<file path="config.mk">
export PLATFORM = asap7
export DESIGN_NAME = sd_cmd_responder
export DESIGN_NICKNAME = d
export VERILOG_FILES = /design/src/rtl/sd_pkg.sv /design/src/rtl/sd_crc7.sv /design/src/rtl/sd_cmd_responder.sv
export SDC_FILE = /design/constraint.sdc
export NUM_CORES = 1
export LEC_CHECK = 0
export ABC_AREA = 0
export BUFFER_PORTS_ARGS = -buffer_cell BUFx2_ASAP7_75t_R
export CORE_ASPECT_RATIO = 1.25
export CORE_MARGIN = 0.5
export CORE_UTILIZATION = 63
export CORNER = BC
export CTS_CLUSTER_SIZE = 40
export DETAILED_ROUTE_END_ITERATION = 10
export PLACE_DENSITY = 0.88
export SETUP_SLACK_MARGIN = 20.0
export SYNTH_ARGS = -nofsm -noshare
export SYNTH_HDL_FRONTEND = slang
export SYNTH_SLANG_ARGS = --single-unit
</file>
<file path="constraint.sdc">
# times in ps, capacitances in fF
create_clock -name iclk -period 469 [get_ports iclk]
set_clock_uncertainty 10 [all_clocks]
set_input_delay 23.45 -clock iclk [delete_from_list [all_inputs] [get_ports iclk]]
set_output_delay 23.45 -clock iclk [all_outputs]
set_load 2 [all_outputs]
</file>
<file path="src/rtl/sd_pkg.sv">
// Shared types and constants for the card-side SD CMD line endpoint.
package sd_pkg;

  typedef enum logic [1:0] {
    RESP_NONE = 2'd0,
    RESP_R1   = 2'd1,
    RESP_R3   = 2'd2,
    RESP_R2   = 2'd3
  } resp_type_e;

  typedef enum logic [1:0] {
    ST_IDLE = 2'd0,
    ST_RX   = 2'd1,
    ST_WAIT = 2'd2,
    ST_TX   = 2'd3
  } state_e;

  localparam int         CMD_FRAME_LEN = 48;
  localparam int         R2_FRAME_LEN  = 136;
  localparam logic [6:0] CRC7_POLY     = 7'h09;  // x^7 + x^3 + 1
  localparam logic [5:0] FIXED_INDEX   = 6'b111111;

  function automatic logic [6:0] crc7_step(input logic [6:0] crc, input logic din);
    logic fb;
    fb = din ^ crc[6];
    return {crc[5:0], 1'b0} ^ (fb ? CRC7_POLY : 7'h00);
  endfunction

endpackage

</file>
<file path="src/rtl/sd_crc7.sv">
// Bit-serial CRC7; clear together with enable restarts the CRC with that bit.
module sd_crc7
  import sd_pkg::*;
(
  input  logic       iclk,
  input  logic       irst_n,
  input  logic       iclr,
  input  logic       ien,
  input  logic       idin,
  output logic [6:0] ocrc
);

  logic [6:0] base;

  assign base = iclr ? 7'h00 : ocrc;

  always_ff @(posedge iclk or negedge irst_n) begin
    if (!irst_n) begin
      ocrc <= 7'h00;
    end else if (ien) begin
      ocrc <= crc7_step(base, idin);
    end else if (iclr) begin
      ocrc <= 7'h00;
    end
  end

endmodule

</file>
<file path="src/rtl/sd_cmd_responder.sv">
// Card-side SD CMD endpoint: receives 48-bit commands, checks CRC7 and
// framing, then serialises an R1/R3/R2 response within the NCR window.
module sd_cmd_responder
  import sd_pkg::*;
#(
  parameter int NCR     = 2,
  parameter int NCR_MAX = 64
) (
  input  logic         iclk,
  input  logic         irst_n,
  input  logic         icmd_sd,
  output logic         ocmd_sd,
  output logic         ocmd_oe,
  output logic         ocmd_valid,
  output logic [5:0]   ocmd_index,
  output logic [31:0]  ocmd_arg,
  output logic         ocrc_err,
  output logic         otimeout,
  input  logic         iresp_valid,
  input  logic [1:0]   iresp_type,
  input  logic [126:0] iresp_data,
  output logic         obusy
);

  localparam logic [7:0] NCR_L       = 8'(NCR);
  localparam logic [7:0] NCR_MAX_L   = 8'(NCR_MAX);
  localparam logic [7:0] RX_LAST_BIT = 8'(CMD_FRAME_LEN - 1);
  localparam logic [7:0] CRC_FIRST   = 8'd40;
  localparam logic [7:0] CRC_LAST    = 8'd46;

  state_e         state;
  logic [7:0]     bit_cnt;
  logic           tx_started;
  logic           tx_is_r1;
  logic [7:0]     tx_len;
  logic [45:0]    rx_shift;
  logic [135:0]   tx_shift;
  logic [135:0]   frame_load;
  resp_type_e     resp_t;

  logic           rx_crc_clr;
  logic           rx_crc_en;
  logic [6:0]     rx_crc;
  logic           tx_crc_clr;
  logic           tx_crc_en;
  logic [6:0]     tx_crc;

  logic           frame_good;
  logic           accept;
  logic           tx_start;
  logic           tx_drive;
  logic           tx_bit;
  logic [2:0]     crc_sel;

  assign resp_t = resp_type_e'(iresp_type);
  assign obusy  = (state != ST_IDLE);

  // ---- receive: CRC covers start bit through the argument (bits 0..39)
  assign rx_crc_clr = (state == ST_IDLE) && !icmd_sd;
  assign rx_crc_en  = rx_crc_clr || ((state == ST_RX) && (bit_cnt < CRC_FIRST));

  sd_crc7 u_rx_crc (
    .iclk   (iclk),
    .irst_n (irst_n),
    .iclr   (rx_crc_clr),
    .ien    (rx_crc_en),
    .idin   (icmd_sd),
    .ocrc   (rx_crc)
  );

  // rx_shift holds frame bits 1..46 when the end bit is on the line
  assign frame_good = rx_shift[45] && (rx_shift[6:0] == rx_crc) && icmd_sd;

  // ---- response framing, MSB-first, left-aligned in the 136-bit register
  always_comb begin
    frame_load = '0;
    case (resp_t)
      RESP_R1: frame_load = {2'b00, ocmd_index,  iresp_data[31:0], 7'h7F, 1'b1, 88'd0};
      RESP_R3: frame_load = {2'b00, FIXED_INDEX, iresp_data[31:0], 7'h7F, 1'b1, 88'd0};
      RESP_R2: frame_load = {2'b00, FIXED_INDEX, iresp_data, 1'b1};
      default: frame_load = '0;
    endcase
  end

  assign accept   = (state == ST_WAIT) && iresp_valid && (resp_t != RESP_NONE);
  assign tx_start = (state == ST_TX) && !tx_started && (bit_cnt >= NCR_L);
  assign tx_drive = tx_start || ((state == ST_TX) && tx_started && (bit_cnt < tx_len));

  // ---- transmit: R1 CRC is generated on the fly from the first 40 bits sent
  assign tx_crc_clr = tx_start;
  assign tx_crc_en  = tx_start || ((state == ST_TX) && tx_started && (bit_cnt < CRC_FIRST));

  sd_crc7 u_tx_crc (
    .iclk   (iclk),
    .irst_n (irst_n),
    .iclr   (tx_crc_clr),
    .ien    (tx_crc_en),
    .idin   (tx_shift[135]),
    .ocrc   (tx_crc)
  );

  // bits 40..46 have low bits 0..6, so MSB-first selection is 6 - low bits
  assign crc_sel = 3'd6 - bit_cnt[2:0];
  assign tx_bit  = (tx_started && tx_is_r1 && (bit_cnt >= CRC_FIRST) && (bit_cnt <= CRC_LAST))
                   ? tx_crc[crc_sel] : tx_shift[135];

  // ---- datapath shift registers (contents are don't-care until framed)
  always_ff @(posedge iclk) begin
    if (rx_crc_clr || (state == ST_RX)) begin
      rx_shift <= {rx_shift[44:0], icmd_sd};
    end
    if (accept) begin
      tx_shift <= frame_load;
    end else if (tx_drive) begin
      tx_shift <= {tx_shift[134:0], 1'b0};
    end
  end

  // ---- control FSM; bit_cnt counts RX bits, WAIT edges after E, then TX bits
  always_ff @(posedge iclk or negedge irst_n) begin
    if (!irst_n) begin
      state      <= ST_IDLE;
      bit_cnt    <= 8'd0;
      tx_started <= 1'b0;
      tx_is_r1   <= 1'b0;
      tx_len     <= 8'd0;
      ocmd_sd    <= 1'b1;
      ocmd_oe    <= 1'b0;
      ocmd_valid <= 1'b0;
      ocrc_err   <= 1'b0;
      otimeout   <= 1'b0;
      ocmd_index <= 6'd0;
      ocmd_arg   <= 32'd0;
    end else begin
      ocmd_valid <= 1'b0;
      ocrc_err   <= 1'b0;
      otimeout   <= 1'b0;
      case (state)
        ST_IDLE: begin
          if (!icmd_sd) begin
            state   <= ST_RX;
            bit_cnt <= 8'd1;
          end
        end
        ST_RX: begin
          if (bit_cnt == RX_LAST_BIT) begin
            if (frame_good) begin
              ocmd_valid <= 1'b1;
              ocmd_index <= rx_shift[44:39];
              ocmd_arg   <= rx_shift[38:7];
              bit_cnt    <= 8'd1;
              state      <= ST_WAIT;
            end else begin
              ocrc_err <= 1'b1;
              state    <= ST_IDLE;
            end
          end else begin
            bit_cnt <= bit_cnt + 8'd1;
          end
        end
        ST_WAIT: begin
          if (iresp_valid) begin
            if (resp_t == RESP_NONE) begin
              state <= ST_IDLE;
            end else begin
              state      <= ST_TX;
              tx_started <= 1'b0;
              tx_is_r1   <= (resp_t == RESP_R1);
              tx_len     <= (resp_t == RESP_R2) ? 8'(R2_FRAME_LEN) : 8'(CMD_FRAME_LEN);
              bit_cnt    <= bit_cnt + 8'd1;
            end
          end else if (bit_cnt == NCR_MAX_L) begin
            otimeout <= 1'b1;
            state    <= ST_IDLE;
          end else begin
            bit_cnt <= bit_cnt + 8'd1;
          end
        end
        ST_TX: begin
          if (!tx_started) begin
            if (bit_cnt >= NCR_L) begin
              tx_started <= 1'b1;
              ocmd_oe    <= 1'b1;
              ocmd_sd    <= tx_bit;
              bit_cnt    <= 8'd1;
            end else begin
              bit_cnt <= bit_cnt + 8'd1;
            end
          end else if (bit_cnt < tx_len) begin
            ocmd_sd <= tx_bit;
            bit_cnt <= bit_cnt + 8'd1;
          end else begin
            ocmd_oe    <= 1'b0;
            ocmd_sd    <= 1'b1;
            tx_started <= 1'b0;
            state      <= ST_IDLE;
          end
        end
        default: state <= ST_IDLE;
      endcase
    end
  end

endmodule

</file>
==> impl_summary.md <==
Status
The run finished, with violations left. The checks that failed: negative hold slack.

Floorplan
The number of core rows is 67. The die covers roughly 300 um2. For this configuration, the core starts out at a cell density of ~64%. The placeable core region is approximately 260 um2. The die outline height is 19.4 um. In this run the horizontal extent of the chip is approximately 16 um. 177 I/O pins were placed.

Pwr
Net switching is 35.1% of the power. Sequential cells burn around 36% of the power. Summed over all nets, the switching power comes to approximately 0.0014 W. The clock group share of total power is between 15 and 20%.

The completed layout was analyzed and its total power is 0.00405 W. The leakage power of the design is between 100 and 150 nW. Internal power comes to 0.00263 W.

The combinational power share is a little under half. Across the VDD grid, the largest voltage drop is 8000 uV. Dividing total power by cell area gives a power density of 18300 nW/um2.

Yosys
Counting distinct cell types in the post-synthesis netlist gives 37. Sequential cells were found to cover 47.1% of the synthesized design area. After synthesis, the cell types taking the most area are DFFHQNx1 (31%), DFFASRHQNx1 (16%), OA21x2 (9.5%). The cell taking the most area after synthesis is DFFHQNx1. For this run, the number of Yosys warnings is 1.

The synthesized flop and latch total is roughly 250. The area share of the leading cell type in the synthesized netlist is between 30 and 40%. In this run the mean area of a mapped cell was approximately 0.14 um2.

In this run the cell area of the synthesized design comes to 170 um2. The gate count after technology mapping is 1197.

Timing
The tightest slew margin relative to the limit is between 40% and 50%. The highest clock rate is around 2700 MHz. The final cycle utilization of the critical path is between 70% and 80%. For the pin with the worst max-slew slack, the measured transition is 181 ps. Setup violations remaining at the end of the flow were counted as 0. The hold violation count in the final report is 1. Setup repair after global routing left no endpoint under its margin.

In the final timing run, aggregate negative setup slack is 0 ps. The worst path in the final design needs a cycle of roughly 360 ps, including I/O delays and setup. On the final layout, the worst hold slack is -0.305 ps. Once routing completed, OpenROAD measured the worst setup slack at between 100 and 150 ps. The number of max-slew violations in the final report is 0.

Hold path
The worst hold path begins at iresp_data[95]. The worst hold path belongs to the class input pin to flip-flop.

Layout
The post-route netlist has 53.3% of its cells at a drive strength greater than 1. The finished layout holds 1973 standard cells, fillers aside. The final cell area excluding filler cells is 221 um2. The layout has slightly above 900 filler cells. The antenna diode instance count is 0. The net count of the finished layout is about 2000.

Relative to the synthesized area, the layout overhead comes to 30.3%.

Critical path
The worst setup path is captured at a flip-flop. The maximum fanout encountered on the critical timing path is between 80 and 90. The critical register-to-register path startpoint is state[0]. The sort of element at the start of the critical path is a flip-flop.

The endpoint arrival time on the critical path is approximately 420 ps. At the worst endpoint, the required time is ~520 ps. By startpoint and endpoint, the worst setup path is classified as flip-flop to flip-flop.

In this run the worst setup path begins at state[0].

CTS
The clock reaches the later pin of the worst-skew pair after between 70 and 80 ps. The number of H-tree branching levels is 1. The clock passes through at most 3 buffers.

Counting every sink on the clock net gives about 250. The tree is rooted in a BUFx4. The number of post-CTS setup repair buffers is 0. The TritonCTS buffer count is 27. The TritonCTS clock tree is built. After clock tree synthesis, the clock-pin slew on the worst setup and hold paths is 14 ps.

Place
The congestion estimate from routability-driven global placement came to around 0.56. In this run, placement finished with an instance count of approximately 1500. Summing all placed instances gives a cell area of around 180 um2. In this run the tool buffered the top-level ports with 176 buffer cells. The minimum setup slack after placement is approximately 130 ps.

The wire-length estimate of the detail-placed layout is just over 2 mm.

Drt
The detail route stage leaves a number of antenna-violating nets equal to 0. The via count normalized by instance count is approximately 7.6. In the routed design, unresolved DRC markers number 0. Dividing the detail-routed wire length by the instance count gives roughly 2.4 um. Across all layers, the routed design uses 14900 vias. The first detailed-routing pass ran for 5 iterations. The total routed wirelength is roughly 4.7 mm. The number of DRC markers in iteration 0 is between 400 and 500.

Global route
The maximum number of pins on one net before global-route repair is about 140. The total global routing track utilization is around 16%. The number of global-route vias before repair is roughly 13000. Summed over all layers, the global routing overflow is 0. The first global-routing pass estimated approximately 6.3 mm of wire.

Run
The max-capacitance violation count is 0.
-- power by group through the flow --
| stage | logic (W) | clock network, W | registers [W] |
|---|---|---|---|
| 2_1_floorplan | 0.00147 | 0 | 0.00143 |
| 3_3_place_gp | 0.00148 | 0 | 0.00147 |
| 3_5_place_dp | 0.00150 | 0 | 0.00147 |
| 4_1_cts | 0.00177 | 0.000634 | 0.00145 |
| 5_1_grt | 0.00199 | 0.000662 | 0.00147 |
| 6_report | 0.00194 | 0.000643 | 0.00147 |
-- final cells by class --
class                      count  area [um2]  share of cell area [%]
sequential                   253        80.0                    36.2
multi-input combinational    651        73.2                    33.1
timing repair buffer         618        45.5                    20.6
inverter                     197        8.62                    3.90
clock buffer                  42        6.36                    2.87
tap                          134        3.91                    1.77
tie                           71        3.11                    1.40
clock inverter                 7       0.437                   0.198
-- metal layers --
layer	routed length, um	GRT usage (%)
M3	2420	34.6
M5	209	4.11
M6	4	0
M4	785	4.30
M2	1290	33.8
M7	4	0
-- cell usage in the layout (no fill, tap or decap), types with 2 or more instances in the layout --
cell	instances
AND2x2	65
AND3x1	8
AND5x1	2
AO21x1	32
AO221x1	109
AO222x2	20
AO31x2	2
AOI211x1	7
AOI21x1	52
AOI22x1	4
BUFx2	613
BUFx3	7
BUFx4	5
BUFx4f	4
BUFx6f	5
BUFx8	24
DFFASRHQNx1	71
DFFHQNx1	182
INVx1	200
INVx2	2
NAND2x1	59
NOR2x1	13
OA211x2	27
OA21x2	158
OA22x2	3
OAI21x1	14
OAI22x1	9
OR2x2	26
OR3x1	16
OR4x1	3
OR5x1	3
TIEHIx1	71
XNOR2x2	2
XOR2x2	8
-- synthesized netlist by cell type, drive strengths merged --
| cell type | count |
|---|---|
| AND5 | 2 |
| AND2 | 65 |
| OR5 | 3 |
| DFFASRHQN | 71 |
| AO31 | 2 |
| NOR2 | 13 |
| OR3 | 16 |
| XNOR2 | 2 |
| INV | 197 |
| AO222 | 20 |
| AO21 | 32 |
| OAI22 | 9 |
| OAI21 | 14 |
| AOI211 | 7 |
| TIEHI | 1 |
| AO221 | 110 |
| DFFHQN | 182 |
| OA21 | 158 |
| AO22 | 2 |
| XOR2 | 8 |
| AND3 | 9 |
| NOR3 | 1 |
| OA22 | 3 |
| BUF | 95 |
| AO32 | 1 |
| NAND2 | 59 |
| OR4 | 4 |
| OA33 | 1 |
| OA211 | 27 |
| AOI21 | 52 |
| AOI22 | 4 |
| OR2 | 26 |
| AND4 | 1 |
-- state kept, by name (all words and copies together), names as in the netlist, 2 cells and up --
register / count
u_tx_crc.ocrc: 7
tx_len: 2
ocmd_index: 6
tx_shift: 136
state: 2
rx_shift: 46
u_rx_crc.ocrc: 7
ocmd_arg: 32
bit_cnt: 8
-- through the flow --
stage | hold WS (ps) | utilization, %
finish | -0.305 | 83.5
CTS | -34.9 | 80.3
floorplan | -12.3 | -
global placement | 24.3 | 69.1
detailed placement | 24.7 | 69.1
global route | -0.169 | 83.5
-- kinds of logic after synthesis --
group	share of synthesized area, %
AOI/OAI and AO/OA	31.8
and+or+nand+nor	10.4
other	0.0258
buffers and inverters	9.72
xor gates and xnor gates	0.945
DFF	47.1
-- timing repair --
| action | CTS | global route |
|---|---|---|
| resized for setup | 0 | 0 |
| endpoints found under the hold margin | 177 | 61 |
| hold buffers | 311 | 119 |
| setup endpoints to repair | 0 | 0 |
-- worst paths after layout --
kind	to	slack [ps]	cells past startpoint
setup reg to reg	tx_shift[62]	104	7
max in group asynchronous	ocmd_sd	360	6
hold reg to reg	rx_shift[45]	26	1
setup / recovery	tx_shift[62]	104	7
min in group asynchronous	ocmd_arg[13]	9	6
hold / removal	tx_shift[96]	-0.3	5
-- worst max-delay path: stages, from the launching register on --
cell and delay [ps]:
DFFASRHQNx1 86, AND3x1 41, AND2x2 47, BUFx6f 40, AO221x1 39, BUFx2 16, OA21x2 17, BUFx2 14
Note: power is estimated with default switching activity, not from simulation.
